[src/rtl/implication_queue.sv]
// -----------------------------------------------------------------------------
// implication_queue
//
// Buffers unit-clause implications from NUM_LANES per-clause evaluators for the
// assignment stage. Each accepted batch is filtered: a lane that repeats an
// earlier lane (same variable, same value) is dropped, and a lane that
// contradicts an earlier lane (same variable, opposite value) makes the whole
// batch a conflict. Surviving lanes are written in lane order into a circular
// FIFO that drains one implication per cycle over a valid/ready handshake.
// A conflict is sticky: it freezes the queue until flush or reset.
//
// Optional feature (compile-time macro):
//   IMPLQ_CAM_EN - additionally compare every unit lane against all entries
//                  held in the queue at the start of the cycle (duplicates are
//                  dropped, contradictions conflict the batch).
//
// Variable width comes from the MAX_VARS_BITS macro (default 8 if undefined).
//
// Ports:
//   clock             in   sole clock, rising edge
//   reset_n           in   asynchronous active-low reset
//   flush             in   synchronous clear of queue and conflict state
//   in_valid          in   batch present
//   in_ready          out  batch accepted when in_valid & in_ready
//   in_unit           in   per-lane unit_clause flag
//   in_variable       in   per-lane implied variable
//   in_val            in   per-lane implied value
//   out_valid         out  head entry valid
//   out_ready         in   consumer takes head when out_valid & out_ready
//   out_variable      out  head variable
//   out_val           out  head value
//   conflict          out  sticky conflict flag
//   conflict_variable out  variable implied both ways
//   count             out  occupied entries
// -----------------------------------------------------------------------------
`ifndef MAX_VARS_BITS
`define MAX_VARS_BITS 8
`endif

module implication_queue #(
    parameter int NUM_LANES = 4,
    parameter int DEPTH     = 8
) (
    input  logic                                       clock,
    input  logic                                       reset_n,
    input  logic                                       flush,
    input  logic                                       in_valid,
    output logic                                       in_ready,
    input  logic [NUM_LANES-1:0]                       in_unit,
    input  logic [NUM_LANES-1:0][`MAX_VARS_BITS-1:0]   in_variable,
    input  logic [NUM_LANES-1:0]                       in_val,
    output logic                                       out_valid,
    input  logic                                       out_ready,
    output logic [`MAX_VARS_BITS-1:0]                  out_variable,
    output logic                                       out_val,
    output logic                                       conflict,
    output logic [`MAX_VARS_BITS-1:0]                  conflict_variable,
    output logic [$clog2(DEPTH+1)-1:0]                 count
);

    localparam int VW = `MAX_VARS_BITS;
    localparam int CW = $clog2(DEPTH + 1);
    // A single-entry queue still needs a one-bit pointer; wrap() keeps it at 0.
    localparam int PW = (DEPTH > 1) ? $clog2(DEPTH) : 1;
    localparam logic [CW-1:0] FILL_LIMIT = CW'(DEPTH - NUM_LANES);

    // Reduce an arbitrary non-negative index to a slot number.
    function automatic logic [PW-1:0] wrap(input int v);
        return PW'(v % DEPTH);
    endfunction

    // -------------------------------------------------------------------------
    // State
    // -------------------------------------------------------------------------
    logic [PW-1:0] head_q, head_d;
    logic [PW-1:0] tail_q, tail_d;
    logic [CW-1:0] count_q, count_d;
    logic          conflict_q, conflict_d;
    logic [VW-1:0] conflict_variable_q, conflict_variable_d;

    logic [VW-1:0] mem_var_q [DEPTH];
    logic [VW-1:0] mem_var_d [DEPTH];
    logic          mem_val_q [DEPTH];
    logic          mem_val_d [DEPTH];

    // -------------------------------------------------------------------------
    // Handshakes
    // -------------------------------------------------------------------------
    logic accept;
    logic pop;

    // Admission uses the registered count only, so a same-cycle pop never
    // frees room for the incoming batch.
    assign in_ready  = ~conflict_q & (count_q <= FILL_LIMIT);
    assign out_valid = (count_q != '0) & ~conflict_q;
    assign accept    = in_valid & in_ready & ~flush;
    assign pop       = out_valid & out_ready & ~flush;

    // Storage is not reset, so the head is masked to keep the outputs at zero
    // whenever nothing valid is presented.
    assign out_variable      = out_valid ? mem_var_q[head_q] : '0;
    assign out_val           = out_valid ? mem_val_q[head_q] : 1'b0;
    assign conflict          = conflict_q;
    assign conflict_variable = conflict_variable_q;
    assign count             = count_q;

`ifdef IMPLQ_CAM_EN
    // Occupancy mask of the queue as it stands at the start of the cycle; an
    // entry being popped this cycle is still included.
    logic [DEPTH-1:0] entry_valid;

    always_comb begin
        entry_valid = '0;
        for (int e = 0; e < DEPTH; e++) begin
            entry_valid[e] = int'(wrap(e - int'(head_q) + DEPTH)) < int'(count_q);
        end
    end
`endif

    // -------------------------------------------------------------------------
    // Batch filtering
    // -------------------------------------------------------------------------
    logic [NUM_LANES-1:0] lane_drop;
    logic [NUM_LANES-1:0] lane_conf;
    logic [NUM_LANES-1:0] keep;
    logic                 batch_conflict;
    logic [VW-1:0]        batch_conflict_var;

    // NOTE: every output of a combinational block gets a default before any
    // conditional assignment; a path that leaves one unassigned infers a latch.
    always_comb begin
        lane_drop          = '0;
        lane_conf          = '0;
        keep               = '0;
        batch_conflict     = 1'b0;
        batch_conflict_var = '0;

        for (int j = 0; j < NUM_LANES; j++) begin
            if (in_unit[j]) begin
                // Compare against earlier unit lanes of the same batch.
                for (int i = 0; i < NUM_LANES; i++) begin
                    if (i < j && in_unit[i] && in_variable[i] == in_variable[j]) begin
                        if (in_val[i] == in_val[j]) begin
                            lane_drop[j] = 1'b1;
                        end else begin
                            lane_conf[j] = 1'b1;
                        end
                    end
                end
`ifdef IMPLQ_CAM_EN
                // Compare against implications already waiting in the queue.
                for (int e = 0; e < DEPTH; e++) begin
                    if (entry_valid[e] && mem_var_q[e] == in_variable[j]) begin
                        if (mem_val_q[e] == in_val[j]) begin
                            lane_drop[j] = 1'b1;
                        end else begin
                            lane_conf[j] = 1'b1;
                        end
                    end
                end
`endif
                keep[j] = ~lane_drop[j] & ~lane_conf[j];
                // Ascending scan: the first conflicting lane is the one reported.
                if (lane_conf[j] && !batch_conflict) begin
                    batch_conflict     = 1'b1;
                    batch_conflict_var = in_variable[j];
                end
            end
        end
    end

    // -------------------------------------------------------------------------
    // Next-state: compaction of survivors, pointers, count, conflict
    // -------------------------------------------------------------------------
    logic [CW-1:0] push_n;

    always_comb begin
        mem_var_d           = mem_var_q;
        mem_val_d           = mem_val_q;
        push_n              = '0;
        head_d              = head_q;
        tail_d              = tail_q;
        count_d             = count_q;
        conflict_d          = conflict_q;
        conflict_variable_d = conflict_variable_q;

        if (accept && !batch_conflict) begin
            // Survivors land in consecutive slots from tail in lane order;
            // push_n doubles as the running write offset.
            for (int j = 0; j < NUM_LANES; j++) begin
                if (keep[j]) begin
                    mem_var_d[wrap(int'(tail_q) + int'(push_n))] = in_variable[j];
                    mem_val_d[wrap(int'(tail_q) + int'(push_n))] = in_val[j];
                    push_n = push_n + 1'b1;
                end
            end
        end

        if (flush) begin
            head_d              = '0;
            tail_d              = '0;
            count_d             = '0;
            conflict_d          = 1'b0;
            conflict_variable_d = '0;
        end else begin
            if (accept && batch_conflict) begin
                conflict_d          = 1'b1;
                conflict_variable_d = batch_conflict_var;
            end
            tail_d  = wrap(int'(tail_q) + int'(push_n));
            head_d  = pop ? wrap(int'(head_q) + 1) : head_q;
            count_d = count_q + push_n - CW'(pop);
        end
    end

    // -------------------------------------------------------------------------
    // Registers
    // -------------------------------------------------------------------------
    // NOTE: sequential blocks use non-blocking assignments only, so every flop
    // samples the values from before the edge regardless of block ordering.
    always_ff @(posedge clock or negedge reset_n) begin
        if (!reset_n) begin
            head_q              <= '0;
            tail_q              <= '0;
            count_q             <= '0;
            conflict_q          <= 1'b0;
            conflict_variable_q <= '0;
        end else begin
            head_q              <= head_d;
            tail_q              <= tail_d;
            count_q             <= count_d;
            conflict_q          <= conflict_d;
            conflict_variable_q <= conflict_variable_d;
        end
    end

    // NOTE: the storage array has no reset; an entry is only ever observed
    // after it has been written, and leaving it unreset lets it map to RAM.
    always_ff @(posedge clock) begin
        mem_var_q <= mem_var_d;
        mem_val_q <= mem_val_d;
    end

endmodule

[config.mk]
export PLATFORM = asap7
export DESIGN_NAME = implication_queue
export DESIGN_NICKNAME = d
export VERILOG_FILES = /design/src/rtl/implication_queue.sv
export SDC_FILE = /design/constraint.sdc
export NUM_CORES = 1
export LEC_CHECK = 0
export ABC_CLOCK_PERIOD_IN_PS = 430
export CAP_MARGIN = 5
export CORE_ASPECT_RATIO = 0.6
export CORE_UTILIZATION = 51
export CORNER = BC
export CTS_CLUSTER_DIAMETER = 20
export CTS_CLUSTER_SIZE = 8
export DETAILED_ROUTE_END_ITERATION = 7
export DONT_BUFFER_PORTS = 1
export GPL_ROUTABILITY_DRIVEN = 0
export PLACE_DENSITY = 0.7
export SLEW_MARGIN = 15
export SYNTH_ARGS = -nofsm -noshare
export SYNTH_HDL_FRONTEND = slang
export SYNTH_SLANG_ARGS = --single-unit
export TNS_END_PERCENT = 30
[constraint.sdc]
# times in ps, capacitances in fF
create_clock -name clock -period 430 [get_ports clock]
set_input_delay 43 -clock clock [delete_from_list [all_inputs] [get_ports clock]]
set_output_delay 43 -clock clock [all_outputs]
set_load 1 [all_outputs]
[asap7_excerpts/config.mk]
# Excerpt of asap7/config.mk
# The design's config.mk overrides what is set with ?=.
export DONT_USE_CELLS          = *x1p*_ASAP7* *xp*_ASAP7*
export DONT_USE_CELLS          += SDF* ICG*
export MIN_ROUTING_LAYER       ?= M2
export MIN_CLK_ROUTING_LAYER   ?= M4
export MAX_ROUTING_LAYER       ?= M7
[asap7_excerpts/tech.lef]
# Excerpt of asap7/lef/asap7_tech_1x_201209.lef
LAYER M2
  TYPE ROUTING ;
  DIRECTION HORIZONTAL ;
  WIDTH 0.018 ;
  PITCH 0.045 0.036 ;
END M2
LAYER M3
  TYPE ROUTING ;
  DIRECTION VERTICAL ;
  PITCH 0.036 ;
  WIDTH 0.018 ;
END M3
LAYER M4
  TYPE ROUTING ;
  DIRECTION HORIZONTAL ;
  PITCH 0.048 ;
  WIDTH 0.024 ;
END M4
LAYER M5
  TYPE ROUTING ;
  DIRECTION VERTICAL ;
  PITCH 0.048 ;
  WIDTH 0.024 ;
END M5
LAYER M6
  TYPE ROUTING ;
  DIRECTION HORIZONTAL ;
  PITCH 0.064 ;
  WIDTH 0.032 ;
END M6
LAYER M7
  TYPE ROUTING ;
  DIRECTION VERTICAL ;
  PITCH 0.064 ;
  WIDTH 0.032 ;
  TYPE ROUTING ;
  DIRECTION VERTICAL ;
END M7
# Excerpt of asap7/lef/asap7sc7p5t_28_R_1x_220121a.lef
SITE asap7sc7p5t
  CLASS CORE ;
  SIZE 0.054 BY 0.270 ;
END asap7sc7p5t
[asap7_excerpts/setRC.tcl]
# Excerpt of asap7/setRC.tcl
# kohm/um and fF/um, for estimates until the routed wires are extracted.
set_layer_rc -layer M2 -resistance 4.62311E-02 -capacitance 1.84542E-01
set_layer_rc -layer M3 -resistance 3.63251E-02 -capacitance 1.53955E-01
set_layer_rc -layer M4 -resistance 2.03083E-02 -capacitance 1.89434E-01
set_layer_rc -layer M5 -resistance 1.93005E-02 -capacitance 1.71593E-01
set_layer_rc -layer M6 -resistance 1.18619E-02 -capacitance 1.76146E-01
set_layer_rc -layer M7 -resistance 1.25311E-02 -capacitance 1.47030E-01
set_wire_rc -signal -resistance 3.23151E-02 -capacitance 1.73323E-01
set_wire_rc -clock -resistance 5.13971E-02 -capacitance 1.44549E-01
[asap7_excerpts/cells.lib]
/* Excerpt of the cell library that the flow read, with its values unchanged. It holds, for a
   selection of cell families, the type with the most instances after synthesis (run 1). Some cells
   of the worst setup path after synthesis (run 1) are included. Delay tables are given for some
   arcs of that path, cut to the rows and columns near its slews and loads. Of an arc's conditions,
   only those that set its delay on the path are kept. Units and nominal conditions, the same in
   each file, are given once. Other cells, attributes and tables are omitted. */
/* asap7/lib/NLDM/asap7sc7p5t_AO_RVT_FF_nldm_211120.lib.gz */
library (asap7sc7p5t_AO_RVT_FF_nldm_211120) {
  delay_model : table_lookup;
  capacitive_load_unit (1,ff);
  leakage_power_unit : "1pW";
  time_unit : "1ps";
  voltage_unit : "1V";
  input_threshold_pct_fall : 50;
  input_threshold_pct_rise : 50;
  nom_temperature : 0;
  nom_voltage : 0.77;
  output_threshold_pct_fall : 50;
  output_threshold_pct_rise : 50;
  slew_lower_threshold_pct_fall : 10;
  slew_lower_threshold_pct_rise : 10;
  slew_upper_threshold_pct_fall : 90;
  slew_upper_threshold_pct_rise : 90;
  operating_conditions (PVT_0P77V_0C) {
    process : 1;
    temperature : 0;
    voltage : 0.77;
  }
  cell (AO21x1_ASAP7_75t_R) {
    area : 0.08748;
    leakage_power () {
      value : 82.0151;
    }
    pin (Y) {
      direction : output;
      function : "(A1 * A2) + (B)";
    }
    pin (A1) {
      direction : input;
      capacitance : 0.620008;
    }
    pin (A2) {
      direction : input;
      capacitance : 0.634173;
    }
    pin (B) {
      direction : input;
      capacitance : 0.634463;
    }
  }
}
/* asap7/lib/NLDM/asap7sc7p5t_INVBUF_RVT_FF_nldm_220122.lib.gz */
library (asap7sc7p5t_INVBUF_RVT_FF_nldm_211120) {
  lu_table_template (delay_template_7x7_x1) {
    variable_1 : input_net_transition;
    variable_2 : total_output_net_capacitance;
  }
  cell (BUFx2_ASAP7_75t_R) {
    area : 0.0729;
    pin (Y) {
      direction : output;
      function : "A";
      timing () {
        related_pin : "A";
        timing_sense : positive_unate;
        timing_type : combinational;
        cell_rise (delay_template_7x7_x1) {
          index_1 ("20, 40");
          index_2 ("2.88, 5.76, 11.52");
          values ( \
            "19.4002, 23.4934, 31.2509", \
            "23.184, 27.2907, 35.1222" \
          );
        }
      }
    }
    pin (A) {
      direction : input;
      capacitance : 0.577042;
    }
  }
  cell (INVx1_ASAP7_75t_R) {
    area : 0.04374;
    leakage_power () {
      value : 32.6162;
    }
    pin (Y) {
      direction : output;
      function : "!A";
    }
    pin (A) {
      direction : input;
      capacitance : 0.683716;
    }
  }
}
/* asap7/lib/NLDM/asap7sc7p5t_OA_RVT_FF_nldm_211120.lib.gz */
library (asap7sc7p5t_OA_RVT_FF_nldm_211120) {
  lu_table_template (delay_template_7x7_x1) {
    variable_1 : input_net_transition;
    variable_2 : total_output_net_capacitance;
  }
  cell (OA211x2_ASAP7_75t_R) {
    area : 0.11664;
    leakage_power () {
      value : 109.87;
    }
    pin (Y) {
      direction : output;
      function : "(A1 * B * C) + (A2 * B * C)";
      timing () {
        related_pin : "B";
        timing_sense : positive_unate;
        timing_type : combinational;
        when : "(A1 * !A2 * C)";
        cell_rise (delay_template_7x7_x1) {
          index_1 ("10, 20, 40");
          index_2 ("1.44, 2.88");
          values ( \
            "21.0047, 23.8775", \
            "23.1398, 26.0131", \
            "26.4805, 29.3783" \
          );
        }
      }
    }
    pin (A1) {
      direction : input;
      capacitance : 0.541166;
    }
    pin (A2) {
      direction : input;
      capacitance : 0.570419;
    }
    pin (B) {
      direction : input;
      capacitance : 0.437017;
    }
    pin (C) {
      direction : input;
      capacitance : 0.447261;
    }
  }
}
/* asap7/lib/NLDM/asap7sc7p5t_SIMPLE_RVT_FF_nldm_211120.lib.gz */
library (asap7sc7p5t_SIMPLE_RVT_FF_nldm_250407) {
  lu_table_template (delay_template_7x7) {
    variable_1 : input_net_transition;
    variable_2 : total_output_net_capacitance;
  }
  cell (AND4x2_ASAP7_75t_R) {
    area : 0.11664;
    pin (Y) {
      direction : output;
      function : "(A * B * C * D)";
      timing () {
        related_pin : "A";
        timing_sense : positive_unate;
        timing_type : combinational;
        cell_rise (delay_template_7x7) {
          index_1 ("10, 20");
          index_2 ("2.88, 5.76");
          values ( \
            "28.2908, 33.6164", \
            "30.9214, 36.2378" \
          );
        }
      }
    }
    pin (A) {
      direction : input;
      capacitance : 0.656848;
    }
    pin (B) {
      direction : input;
      capacitance : 0.613642;
    }
    pin (C) {
      direction : input;
      capacitance : 0.611367;
    }
    pin (D) {
      direction : input;
      capacitance : 0.629098;
    }
  }
  cell (NAND2x1_ASAP7_75t_R) {
    area : 0.08748;
    cell_leakage_power : 73.0228;
    leakage_power () {
      value : 73.0228;
    }
    pin (Y) {
      direction : output;
      function : "(!A) + (!B)";
    }
    pin (A) {
      direction : input;
      capacitance : 1.07898;
    }
    pin (B) {
      direction : input;
      capacitance : 1.08055;
    }
  }
  cell (NAND2x2_ASAP7_75t_R) {
    area : 0.1458;
    pin (Y) {
      direction : output;
      function : "(!A) + (!B)";
      timing () {
        related_pin : "B";
        timing_sense : negative_unate;
        timing_type : combinational;
        cell_fall (delay_template_7x7) {
          index_1 ("20, 40, 80, 160");
          index_2 ("5.76, 11.52");
          values ( \
            "13.9841, 20.1783", \
            "17.5801, 25.558", \
            "21.7986, 32.4248", \
            "26.2761, 40.5253" \
          );
        }
      }
    }
    pin (A) {
      direction : input;
      capacitance : 2.09909;
    }
    pin (B) {
      direction : input;
      capacitance : 2.22176;
    }
  }
  cell (OR3x1_ASAP7_75t_R) {
    area : 0.08748;
    pin (Y) {
      direction : output;
      function : "(A) + (B) + (C)";
      timing () {
        related_pin : "C";
        timing_sense : positive_unate;
        timing_type : combinational;
        cell_fall (delay_template_7x7) {
          index_1 ("20, 40");
          index_2 ("0.72, 1.44");
          values ( \
            "22.3352, 24.8895", \
            "24.8863, 27.5249" \
          );
        }
      }
    }
    pin (A) {
      direction : input;
      capacitance : 0.653695;
    }
    pin (B) {
      direction : input;
      capacitance : 0.613187;
    }
    pin (C) {
      direction : input;
      capacitance : 0.646268;
    }
  }
}
== Use of the excerpt's cells after synthesis (run 1) ==
{| class="wikitable"
|+ Instances and area
! library cell !! number !! area of all instances (um^2)
|-
| NAND2x1 || 122 || 10.673
|-
| OA211x2 || 112 || 13.064
|-
| AO21x1 || 99 || 8.661
|-
| INVx1 || 77 || 3.368
|-
| BUFx2 || 60 || 4.374
|-
| OR3x1 || 46 || 4.024
|-
| NAND2x2 || 3 || 0.437
|-
| AND4x2 || 2 || 0.233
|-
| other types (41) || 502 || 78.790
|-
| all cells || 1023 || 123.624
|}

== Worst setup path after synthesis (run 1), arc by arc ==
Ideal clock, no wire load.

* Path kind: input to register
* Input arrival: 43.0 ps

{| class="wikitable"
|+ Arcs
! library cell !! timing arc !! edge in and out !! slew at the input (ps) !! fanout !! load capacitance (fF) !! cell delay (ps) !! arrival at the output (ps)
|-
| BUFx4f || A to Y || rise to rise || 0.0 || 10 || 6.85 || 13.9 || 56.9
|-
| XNOR2x1 || A to Y || rise to rise || 13.3 || 1 || 0.44 || 16.0 || 72.9
|-
| OA211x2 || B to Y || rise to rise || 10.6 || 3 || 1.97 || 22.2 || 95.1
|-
| AND4x2 || A to Y || rise to rise || 11.9 || 3 || 3.87 || 30.6 || 125.7
|-
| NOR2x2 || B to Y || rise to fall || 19.5 || 6 || 6.23 || 16.2 || 141.9
|-
| INVx3 || A to Y || fall to rise || 21.2 || 2 || 2.28 || 8.7 || 150.6
|-
| FAx1 || CI to CON || rise to fall || 10.3 || 4 || 2.85 || 21.4 || 172.0
|-
| FAx1 || CON to SN || fall to rise || 38.0 || 1 || 0.58 || 15.4 || 187.4
|-
| BUFx2 || A to Y || rise to rise || 25.0 || 9 || 6.80 || 25.9 || 213.3
|-
| XNOR2x1 || A to Y || rise to rise || 23.3 || 6 || 6.22 || 27.7 || 241.0
|-
| NAND2x2 || B to Y || rise to fall || 42.7 || 6 || 6.66 || 19.1 || 260.2
|-
| OR3x1 || C to Y || fall to fall || 25.6 || 2 || 1.19 || 24.7 || 284.9
|-
| AO21x1 || A1 to Y || fall to fall || 11.1 || 1 || 0.69 || 16.0 || 300.9
|-
| BUFx3 || A to Y || fall to fall || 7.2 || 9 || 9.22 || 20.1 || 320.9
|-
| BUFx2 || A to Y || fall to fall || 18.3 || 10 || 6.65 || 24.7 || 345.6
|-
| NAND2x1 || B to Y || fall to rise || 19.5 || 1 || 0.64 || 9.6 || 355.3
|-
| OA21x2 || B to Y || rise to rise || 12.5 || 1 || 0.62 || 16.1 || 371.4
|}

* Data arrival time: 371.4 ps
* Required time: 414.9 ps
* Setup slack: 43.5 ps

==> impl_results.md, run 1 <==
* Status: completed
* Standby leakage power at 0.0845 uW
* Relative slew margins at 57.1%
* Overall routing resource usage at between 10% and 20%
* Total DRC errors in the routed layout at 0
* Worst path required time at approximately 470 ps
* Detailed-routing wirelength on M2 at about 1300 um
* Clock edge transition at the registers on the reported setup and hold paths at around 21 ps
* TritonCTS Buffers at 9
* Vias per cell at between 9 and 10
* Top area cells in the synthesized netlist: DFFHQNx1_ASAP7_75t_R 17%, OA211x2_ASAP7_75t_R 11%, AO221x1_ASAP7_75t_R 9.0%, NAND2x1_ASAP7_75t_R 8.6%, AO21x1_ASAP7_75t_R 7.0%
* Post-route cell area at 123 um^2
* Starting density of the core at between 50% and 60%
* Layout overhead on the synthesized area at -0.106%
* Detailed-route via count at about 11k
* Maximum number of pins on one net before global-route repair at around 50
* Final setup fails at 0
* Power Internal at about 1200 uW
* Post-synth cell types at 49
* Cell chosen for the clock root: BUFx4_ASAP7_75t_R
* Die boundary width at between 20 and 25 um
* CP arrival at between 400 and 500 ps
* Total power density per cell area at 15,000 mW/mm^2
* Setup repair after global routing missed its margin: false
* Number of max-slew violations in the final report at 0
* Die footprint at 311 um^2
* Detailed-router iteration count before antenna repair at 5
* Number of DRC markers in iteration 0 at slightly above 500
* Dominant register cell in the synthesized netlist: DFFHQNx1_ASAP7_75t_R
* Share of the synthesized area in the top cell type at 17.0%
* Leading cell types by count after synthesis: 122 x NAND2x1_ASAP7_75t_R, 112 x OA211x2_ASAP7_75t_R, 99 x AO21x1_ASAP7_75t_R
* M3 WL at roughly 1400 um
* Kind of critical path: in -> reg
* Routed wire length at between 3000 and 4000 um
* Detail Route M4 WL at 903 um
* Clock Skew at between 3 and 4 ps
* Placed Instance Area at 121 um^2
* Total placed cells including tap cells at 1,061
* Fraction of synthesis flops using an asynchronous set or reset pin at a little over a fifth
* Actual slew at the worst max-slew pin at 137 ps
* Fin crit period at 420 ps
* Post-synthesis average cell area at ~0.12 um^2
* Share of total power consumed by net switching at a little over a third
* Diodes inserted at 0
* Total half-perimeter wirelength after legalization and detailed placement at approximately 2800 um
* Fraction of final layout cells sized beyond drive strength 1 at 34.7%
* Fmax at approximately 2400 MHz
* Via count of the first global-routing pass at 8,577
* Synth area leader: DFFHQNx1_ASAP7_75t_R
* Gate Count Post-Synth at roughly 1k
* Critical path endpoint category: flip-flop
* Startpoint types: input port
* Final #Nets at roughly 1.0k
* Per-cell routed wire length at between 3 and 4 um
* Setup TNS at 0 ps
* Aggregate global routing overflow at 0
* Clock Path Buffers at 2
* First-pass GRT wire length at approximately 5300 um
* Hold Fails Final Rpt at 0
* Worst-Skew Late Latency at between 50 and 60 ps
* Buffers inserted during post-CTS setup optimization at 0
* Final worst path period share at a little over nine tenths
* Max-capacitance violation count at 0
* Worst path setup slack after routing at approximately 9.6 ps
* CTS tree: done
* Path type of the worst min-delay path: in -> async
* Net switching power at around 670 uW
* Maximum net fanout on the critical path at 18
* CTS-repair resized insts at 0
* Worst ir drop on vdd at about 4200 uV
* Number of flip-flops and latches in the synthesized netlist at 91
* Post-place setup slack at -36.2 ps
* Share of the yosys chip area belonging to registers at around 23%
* Netlist area before placement at between 100 and 150 um^2
* Number of nets still failing antenna checks after routing at 0
* Most common cell in the netlist: NAND2x1_ASAP7_75t_R
* Post-route non-filler standard cell count at 1,082
* Sequential fraction of design power at between 30 and 40%
* Number of placed I/O pins at between 60 and 70
* Site row count at between 40 and 50
* Clock tree sinks at a little over 90
* Number of synthesis warnings at 1
* Htree depth at 3
* Port bufs at 0
* Portion of total power attributed to the clock network at 12.0%
* Standard cell core area at approximately 240 um^2
* Die Height at ~14 um
* Combinational share of power at 52.3%
## sequential cells by signal, indices dropped and copies added, names as in the netlist
name	cells
tail_q	3
head_q	3
conflict_variable	8
mem_val_q	8
count	4
mem_var_q	64
conflict	1
## layer usage
layer	up-vias	part of all wire, %	GRT usage [%]
M1	3622	-	-
M2	5548	34	35.8
M3	1267	38	21.9
M4	190	24	10.0
M5	23	3.2	2.43
M6	0	0.56	0.225
M7	-	0	0
## power by group through the flow
stage / sequential [uW] / clock [uW] / combinational, uW
2_1_floorplan: 649 / 0 / 906
3_3_place_gp: 671 / 0 / 947
3_5_place_dp: 670 / 0 / 951
4_1_cts: 658 / 223 / 958
5_1_grt: 667 / 230 / 1000
6_report: 658 / 222 / 967
## critical path, cell delays in order
cell,delay (ps)
XNOR2x2_ASAP7_75t_R,22
AND3x1_ASAP7_75t_R,18
AND4x1_ASAP7_75t_R,33
OR3x1_ASAP7_75t_R,20
XNOR2x2_ASAP7_75t_R,29
NAND2x1_ASAP7_75t_R,13
FAx1_ASAP7_75t_R,100
NAND2x1_ASAP7_75t_R,57
NOR2x2_ASAP7_75t_R,28
OAI21x1_ASAP7_75t_R,58
OA21x2_ASAP7_75t_R,31
## logic make-up (layout without fill, tap and decap cells)
family	after synthesis	count (layout)	share of synthesized area (%)
other	1	19	0.0354
and+or+nand+nor	303	303	23.0
DFF	91	91	22.8
adders and majority gates	6	6	0.873
xor gates and xnor gates	67	67	8.81
buffers and inverters	166	119	8.99
AOI/OAI and AO/OA	389	389	35.5
## final cells by class
type	instances	area, um^2
clock buffers	14	1.81
well taps	88	2.57
inverters	79	3.50
clock inverters	2	0.175
flip-flops and latches	91	28.2
fillers	1284	115
multi-input cells	765	84.3
repair buffers	24	2.14
tie cells	19	0.831
## placed cells by master, fill, tap and decap left out, types with 24 or more instances in the layout
cell / netlist / final
AND3x1_ASAP7_75t_R: 55 / 55
OA21x2_ASAP7_75t_R: 81 / 81
OA211x2_ASAP7_75t_R: 112 / 112
INVx1_ASAP7_75t_R: 77 / 77
AO21x1_ASAP7_75t_R: 99 / 99
NAND2x1_ASAP7_75t_R: 122 / 122
XNOR2x2_ASAP7_75t_R: 37 / 37
OR3x1_ASAP7_75t_R: 46 / 46
AND2x2_ASAP7_75t_R: 24 / 24
AO221x1_ASAP7_75t_R: 76 / 76
DFFHQNx1_ASAP7_75t_R: 72 / 72
## path summary, 6_finish.rpt
kind / from / end / slack [ps] / cells past startpoint
min in group clock: in_variable[27] / mem_var_q[43]$_DFFE_PP_ / 8 / 2
hold reg to reg: mem_var_q[23]$_DFFE_PP_ / mem_var_q[23]$_DFFE_PP_ / 45 / 2
setup / recovery: in_variable[16] / mem_var_q[12]$_DFFE_PP_ / 10 / 11
setup reg to reg: tail_q[1]$_DFF_PN0_ / mem_var_q[12]$_DFFE_PP_ / 48 / 5
max in group asynchronous: reset_n / conflict_variable[6]$_DFFE_PN0P_ / 403 / 2
hold / removal: reset_n / count[0]$_DFF_PN0_ / 6 / 2
## per-stage QoR
step	total power (uW)	hold WS, ps	util [%]
final	1850	5.78	51.9
after global routing	1900	4.26	51.9
after CTS	1840	5.35	51.9
after detailed placement	1620	26.6	50.9
after global placement	1620	26.6	50.9
after floorplan	1560	26.1	-
## timing repair
item,4_1_cts,5_1_grt
endpoints found under the hold margin,21,0
endpoints found under the setup margin,0,0
hold buffers,5,0
Note: power is estimated with default switching activity, not from simulation.
==> run 2: changes to the inputs <==
CORE_MARGIN = 0.75   (was unset)
CORE_UTILIZATION = 55   (was 51)
PLACE_DENSITY = 0.74   (was 0.7)
==> run 2 against run 1 <==
Effect of this change:
- cell count up 0.18%
- clock skew up 0.60 ps
- global-route usage up 0.68 points
- clock power up 18%
- sequential share of layout area down 0.14 points
- wire length down 7.7%
- register-to-register slack better by 32 ps
- die area down 12%
- critical endpoint is now count[2]$_DFF_PN0_
- largest power group unchanged
- highest routed layer is now M7
==> impl_results.md, run 2 (synthesis results as in run 1) <==
* Status: completed (unchanged)
* Total DRC errors in the routed layout at 0 (unchanged)
* Hold Fails Final Rpt at 0 (unchanged)
* Number of max-slew violations in the final report at 0 (unchanged)
* Vias per cell at 9.64 (was 9.84)
* Worst path required time at 470 ps (was 471 ps)
* Kind of critical path: reg -> reg (was in -> reg)
* Die Height at 13.1 um (was 14.1 um)
* Detailed-route via count at 10.4k (was 10.7k)
* Path type of the worst min-delay path: in -> async (unchanged)
* Total power density per cell area at 15,200 mW/mm^2 (was 15,000 mW/mm^2)
* Worst-path cell with the longest stage delay: DFFASRHQNx1_ASAP7_75t_R (was FAx1_ASAP7_75t_R)
* Fin crit period at 350 ps (was 420 ps)
* Number of nets still failing antenna checks after routing at 0 (unchanged)
* CTS tree: done (unchanged)
* Worst ir drop on vdd at 6390 uV (was 4200 uV)
* Final setup fails at 0 (unchanged)
* Fraction of final layout cells sized beyond drive strength 1 at 35.1% (was 34.7%)
* Relative slew margins at 47.7% (was 57.1%)
* TritonCTS Buffers at 9 (unchanged)
* Clock Path Buffers at 2 (unchanged)
* Crit path buffers/inverters at 1 (was 0)
* Final worst path period share at 81.4% (was 97.8%)
* Layout overhead on the synthesized area at 0.495% (was -0.106%)
* Startpoint types: flip-flop (was input port)
* Site row count at 42 (was 44)
* Worst-path cell chain: AO21x1, AND3x1, AND3x1, INVx1, NOR3x1, AND2x2, AND2x2, XNOR2x2, OR2x2, FAx1, XOR2x2, XNOR2x2, XNOR2x1, AND2x2 (was XNOR2x2, AND3x1, AND4x1, OR3x1, XNOR2x2, NAND2x1, FAx1, NAND2x1, NOR2x2, OAI21x1, OA21x2)
* Final #Nets at 1,044 (was 1,038)
* Port bufs at 0 (unchanged)
* Post-route non-filler standard cell count at 1,084 (was 1,082)
* CTS-repair resized insts at 0 (unchanged)
* Most common library cell in the layout ignoring fill and taps: NAND2x1_ASAP7_75t_R (unchanged)
* Maximum number of pins on one net before global-route repair at 23 (was 49)
* Number of DRC markers in iteration 0 at 503 (was 515)
* Post-layout total power at 1880 uW (was 1850 uW)
* Area taken by multi-input logic gates at 84.3 um^2 (unchanged)
* Setup repair after global routing missed its margin: false (unchanged)
* Layout fillers at 1,182 (was 1,284)
* Cell family contributing the most delay on the critical path: simple AND/OR/NAND/NOR gates (unchanged)
* Max-capacitance violation count at 0 (unchanged)
* Total half-perimeter wirelength after legalization and detailed placement at 2520 um (was 2750 um)
* Starting density of the core at 56.4% (was 51.9%)
* Fmax at 2860 MHz (was 2380 MHz)
* Critical path endpoint category: flip-flop (unchanged)
* Critical path's most frequent cell: AND2x2_ASAP7_75t_R
* Delay contributed by the slowest stage of the critical path at 65 ps (was 100 ps)
* Clock Skew at 4.15 ps (was 3.56 ps)
* Htree depth at 3 (unchanged)
* Max FFs per register at 64 (unchanged)
* CP arrival at 390 ps (was 462 ps)
* Number of placed I/O pins at 69 (unchanged)
* Clock edge transition at the registers on the reported setup and hold paths at 23 ps (was 21 ps)
* Per-cell routed wire length at 3.18 um (was 3.45 um)
* Area taken by flip-flops and latches at 28.2 um^2 (unchanged)
* Worst-Skew Late Latency at 52 ps (was 51 ps)
* Routed wire length at 3450 um (was 3740 um)
* Diodes inserted at 0 (unchanged)
* Overall routing resource usage at 14.9% (was 14.2%)
* Total placed cells including tap cells at 1,061 (unchanged)
* Standard cell core area at 219 um^2 (was 238 um^2)
* Die boundary width at 20.9 um (was 22.1 um)
* Aggregate global routing overflow at 0 (unchanged)
* Actual slew at the worst max-slew pin at 167 ps (was 137 ps)
* Detailed-router iteration count before antenna repair at 5 (unchanged)
* Most used cells in the layout excluding fill and tap cells: 122 x NAND2x1_ASAP7_75t_R, 112 x OA211x2_ASAP7_75t_R, 99 x AO21x1_ASAP7_75t_R (unchanged)
* Die footprint at 273 um^2 (was 311 um^2)
* First-pass GRT wire length at 4980 um (was 5260 um)
* Clock tree sinks at 91 (unchanged)
* Standby leakage power at 0.0854 uW (was 0.0845 uW)
* Final cell utilization of the core at 56.7% (was 51.9%)
* Maximum net fanout on the critical path at 7 (was 18)
* Most flops, register: mem_var_q (unchanged)
* Setup TNS at 0 ps (unchanged)
* Via count of the first global-routing pass at 8,632 (was 8,577)
* Cell chosen for the clock root: BUFx4_ASAP7_75t_R (unchanged)
[run 2: power by group]
part	leakage [uW]	total (uW)	switching, uW	internal, uW
clock	0.00214	262	122	140
combinational	0.0711	952	411	541
sequential	0.0122	670	132	538
total	0.0854	1880	665	1220
[run 2: worst register-to-register path, delay by kind of cell (launching register included)]
kind	cells	stage delay [ps]
compound gates	1	18
simple gates	7	132
flops	1	65
fa+ha+maj	1	17
xor+xnor	4	97
buf+inv	1	10
[run 2: path summary, 6_finish.rpt]
check                      depth (start not counted)                      end                     from  slack (ps)
max                                               14       count[2]$_DFF_PN0_       count[1]$_DFF_PN0_          80
min                                                2       count[3]$_DFF_PN0_                  reset_n           5
max reg2reg                                       14       count[2]$_DFF_PN0_       count[1]$_DFF_PN0_          80
min reg2reg                                        2  mem_var_q[21]$_DFFE_PP_  mem_var_q[21]$_DFFE_PP_          45
max in group asynchronous                          2    head_q[2]$_DFFE_PN0P_                  reset_n         402
min in group clock                                 2  mem_var_q[43]$_DFFE_PP_          in_variable[27]           7
[run 2: through the flow]
stage / area (um^2) / worst slack, ps / hold WS, ps
final: 124 / 80.2 / 5.22
after global routing: 124 / 72.2 / 2.22
after CTS: 124 / 13.9 / 0.105
after detailed placement: 121 / -44.7 / 26.4
after global placement: 121 / -39.1 / 26.4
after floorplan: 124 / 43.5 / 26.1
[run 2: repair_timing]
item	4_1_cts	5_1_grt
setup buffers	0	2
hold buffers	4	1
endpoints found under the hold margin	21	1
endpoints found under the setup margin	0	9
[run 2: routing by layer]
metal	vias up	track usage [%]	wire length, um
M1	3631	-	-
M2	5378	38.9	1150
M3	1243	24.2	1360
M4	167	7.46	792
M5	24	2.78	108
M6	2	0.0700	29
M7	-	0.103	2
[run 2: cell type report]
type / instances / share of cell area, %
tie: 19 / 0.669
tap: 84 / 1.97
multi-input combinational: 765 / 67.8
clock buffer: 14 / 1.78
timing repair buffer: 30 / 2.05
inverter: 79 / 2.82
sequential: 91 / 22.7
clock inverter: 2 / 0.176
==> run 3: changes to the inputs <==
ABC_CLOCK_PERIOD_IN_PS = 350   (was 430)
clock period = 350 ps   (was 430 ps; I/O delays follow)
==> run 3 against run 2 <==
Effect of this change:
- cell count up 4.8%
- die area unchanged
- critical endpoint unchanged
- via count is 3.7% higher
- critical path type unchanged
==> impl_results.md, run 3 (synthesis results as in run 1) <==
* Die Height at 13.1 um (unchanged)
* Layout overhead on the synthesized area at 4.56% (was 0.495%)
* Per-cell routed wire length at 3.25 um (was 3.18 um)
* Buffers inserted during post-CTS setup optimization at 0 (unchanged)
* Final cell utilization of the core at 59.0% (was 56.7%)
* Worst-path cell chain: AO21x1, AND3x1, AND3x1, INVx1, NOR3x1, AND2x2, AND2x2, XNOR2x2, OR2x2, FAx1, XOR2x2, XNOR2x2, XNOR2x1, AND2x2 (unchanged)
* Maximum number of pins on one net before global-route repair at 58 (was 23)
* Crit path buffers/inverters at 1 (unchanged)
* Cell family contributing the most delay on the critical path: simple AND/OR/NAND/NOR gates (unchanged)
* Hold Fails Final Rpt at 0 (unchanged)
* FF-to-FF path depth at 14 (unchanged)
* Total power density per cell area at 18,100 mW/mm^2 (was 15,200 mW/mm^2)
* Area taken by multi-input logic gates at 84.3 um^2 (about the same)
* Htree depth at 3 (unchanged)
* Critical path endpoint category: flip-flop (unchanged)
* Vias per cell at 9.53 (was 9.64)
* M3 WL at 1400 um (was 1360 um)
* Diodes inserted at 0 (unchanged)
* Most flops, register: mem_var_q (unchanged)
* Final worst path period share at 94.4% (was 81.4%)
* Routed wire length at 3690 um (was 3450 um)
* Detail Route M4 WL at 906 um (was 792 um)
* Detailed-routing wirelength on M2 at 1230 um (was 1150 um)
* Number of max-slew violations in the final report at 0 (unchanged)
* CP arrival at 371 ps (was 390 ps)
* CTS-repair resized insts at 0 (unchanged)
* Number of DRC markers in iteration 0 at 456 (was 503)
* Max FFs per register at 64 (unchanged)
* Total DRC errors in the routed layout at 0 (unchanged)
* Number of nets still failing antenna checks after routing at 0 (unchanged)
* Delay contributed by the slowest stage of the critical path at 51 ps (was 65 ps)
* Worst hold start: in_variable[25]
* Area taken by flip-flops and latches at 28.2 um^2 (unchanged)
* Total half-perimeter wirelength after legalization and detailed placement at 2690 um (was 2520 um)
* Clock tree sinks at 91 (unchanged)
* Fraction of final layout cells sized beyond drive strength 1 at 38.6% (was 35.1%)
* Most used cells in the layout excluding fill and tap cells: 121 x NAND2x1_ASAP7_75t_R, 112 x OA211x2_ASAP7_75t_R, 99 x AO21x1_ASAP7_75t_R (was 122 x NAND2x1_ASAP7_75t_R, 112 x OA211x2_ASAP7_75t_R, 99 x AO21x1_ASAP7_75t_R)
* Startpoint types: flip-flop (unchanged)
* Worst path required time at 391 ps (was 470 ps)
* Most common library cell in the layout ignoring fill and taps: NAND2x1_ASAP7_75t_R (unchanged)
* Final setup fails at 0 (unchanged)
* Site row count at 42 (unchanged)
* Standby leakage power at 0.0909 uW (was 0.0854 uW)
* Max-capacitance violation count at 0 (unchanged)
* Status: completed (unchanged)
* Worst-path cell with the longest stage delay: DFFASRHQNx1_ASAP7_75t_R (unchanged)
* Via count of the first global-routing pass at 8,902 (was 8,632)
* Fmax at 3030 MHz (was 2860 MHz)
* Crit Reg-Reg Endpoint: count[2]$_DFF_PN0_ (unchanged)
* Actual slew at the worst max-slew pin at 125 ps (was 167 ps)
* Standard cell core area at 219 um^2 (unchanged)
* Die footprint at 273 um^2 (unchanged)
* Reg-to-Reg Start: count[0]$_DFF_PN0_ (was count[1]$_DFF_PN0_)
* First-pass GRT wire length at 5260 um (was 4980 um)
* Setup repair after global routing missed its margin: false (unchanged)
* Worst-Skew Late Latency at 51 ps (was 52 ps)
* Relative slew margins at 61.1% (was 47.7%)
* Clock edge transition at the registers on the reported setup and hold paths at 22 ps (was 23 ps)
* Overall routing resource usage at 15.8% (was 14.9%)
* Aggregate global routing overflow at 0 (unchanged)
* TritonCTS Buffers at 9 (unchanged)
* Kind of critical path: reg -> reg (unchanged)
* Levels on crit path at 14 (unchanged)
* Number of placed I/O pins at 69 (unchanged)
* Final #Nets at 1,096 (was 1,044)
* Worst ir drop on vdd at 7100 uV (was 6390 uV)
* Number of stages on the worst hold path at 2
* Layout fillers at 1,151 (was 1,182)
* Die boundary width at 20.9 um (unchanged)
* Port bufs at 0 (unchanged)
* CTS tree: done (unchanged)
* Post-layout total power at 2350 uW (was 1880 uW)
* Starting density of the core at 56.4% (unchanged)
* Minimum setup slack among reg-to-reg paths at 19 ps (was 80 ps)
* Critical path's most frequent cell: AND2x2_ASAP7_75t_R (unchanged)
* Detailed-router iteration count before antenna repair at 4 (was 5)
* Cell chosen for the clock root: BUFx4_ASAP7_75t_R (unchanged)
* Maximum net fanout on the critical path at 4 (was 7)
* Detailed-route via count at 10.8k (was 10.4k)
* Fin crit period at 331 ps (was 350 ps)
* Hold Path Sink: mem_var_q[41]$_DFFE_PP_
* Clock Skew at 3.55 ps (was 4.15 ps)
* Clock Path Buffers at 2 (unchanged)
* Path type of the worst min-delay path: in -> reg (was in -> async)
[run 3: worst max-delay path by stage]
stage                               to  slack (ps)               start
6_report            count[2]$_DFF_PN0_          19  count[0]$_DFF_PN0_
5_1_grt             count[2]$_DFF_PN0_          15  count[0]$_DFF_PN0_
4_1_cts             count[2]$_DFF_PN0_          23  count[0]$_DFF_PN0_
3_5_place_dp   mem_var_q[36]$_DFFE_PP_          -1      in_variable[5]
3_3_place_gp   mem_var_q[36]$_DFFE_PP_       -0.09      in_variable[7]
2_1_floorplan   mem_val_q[7]$_DFFE_PP_         -14      in_variable[5]
[run 3: cell type report]
| class | count | share of cell area (%) |
|---|---|---|
| Multi-Input combinational cell | 765 | 65.2 |
| Tie cell | 19 | 0.643 |
| Clock buffer | 12 | 1.41 |
| Tap cell | 84 | 1.89 |
| Clock inverter | 4 | 0.474 |
| Timing Repair Buffer | 82 | 5.80 |
| Sequential cell | 91 | 21.8 |
| Inverter | 79 | 2.72 |
[run 3: per-stage QoR]
step	std cells	area [um^2]	TNS [ps]	setup slack (ps)	hold WS, ps
finish	1136	129	0	19.5	1.41
global route	1136	129	0	14.9	0.139
CTS	1131	129	0	22.6	0.00683
detailed placement	1098	125	-3.39	-1.34	18.3
global placement	1098	125	-0.0941	-0.0941	18.4
floorplan	1041	125	-557	-13.7	18.1
[run 3: where the power goes]
group | internal (uW) | leakage [uW] | switching [uW] | total, uW
Sequential | 660 | 0.0122 | 137 | 797
Combinational | 700 | 0.0767 | 548 | 1250
Clock | 147 | 0.00192 | 154 | 301
Total | 1510 | 0.0909 | 839 | 2350
[run 3: per-layer routing]
metal / track usage, % / up-vias / share of wire, %
M7: 0 / - / 0
M6: 0.560 / 0 / 0.51
M5: 3.43 / 14 / 3.5
M4: 10.7 / 179 / 25
M3: 24.5 / 1342 / 38
M2: 40.0 / 5560 / 33
M1: - / 3733 / -
[run 3: timing repair]
item / in CTS / in global routing
endpoints found under the setup margin: 0 / 0
hold buffers: 17 / 5
endpoints found under the hold margin: 32 / 6
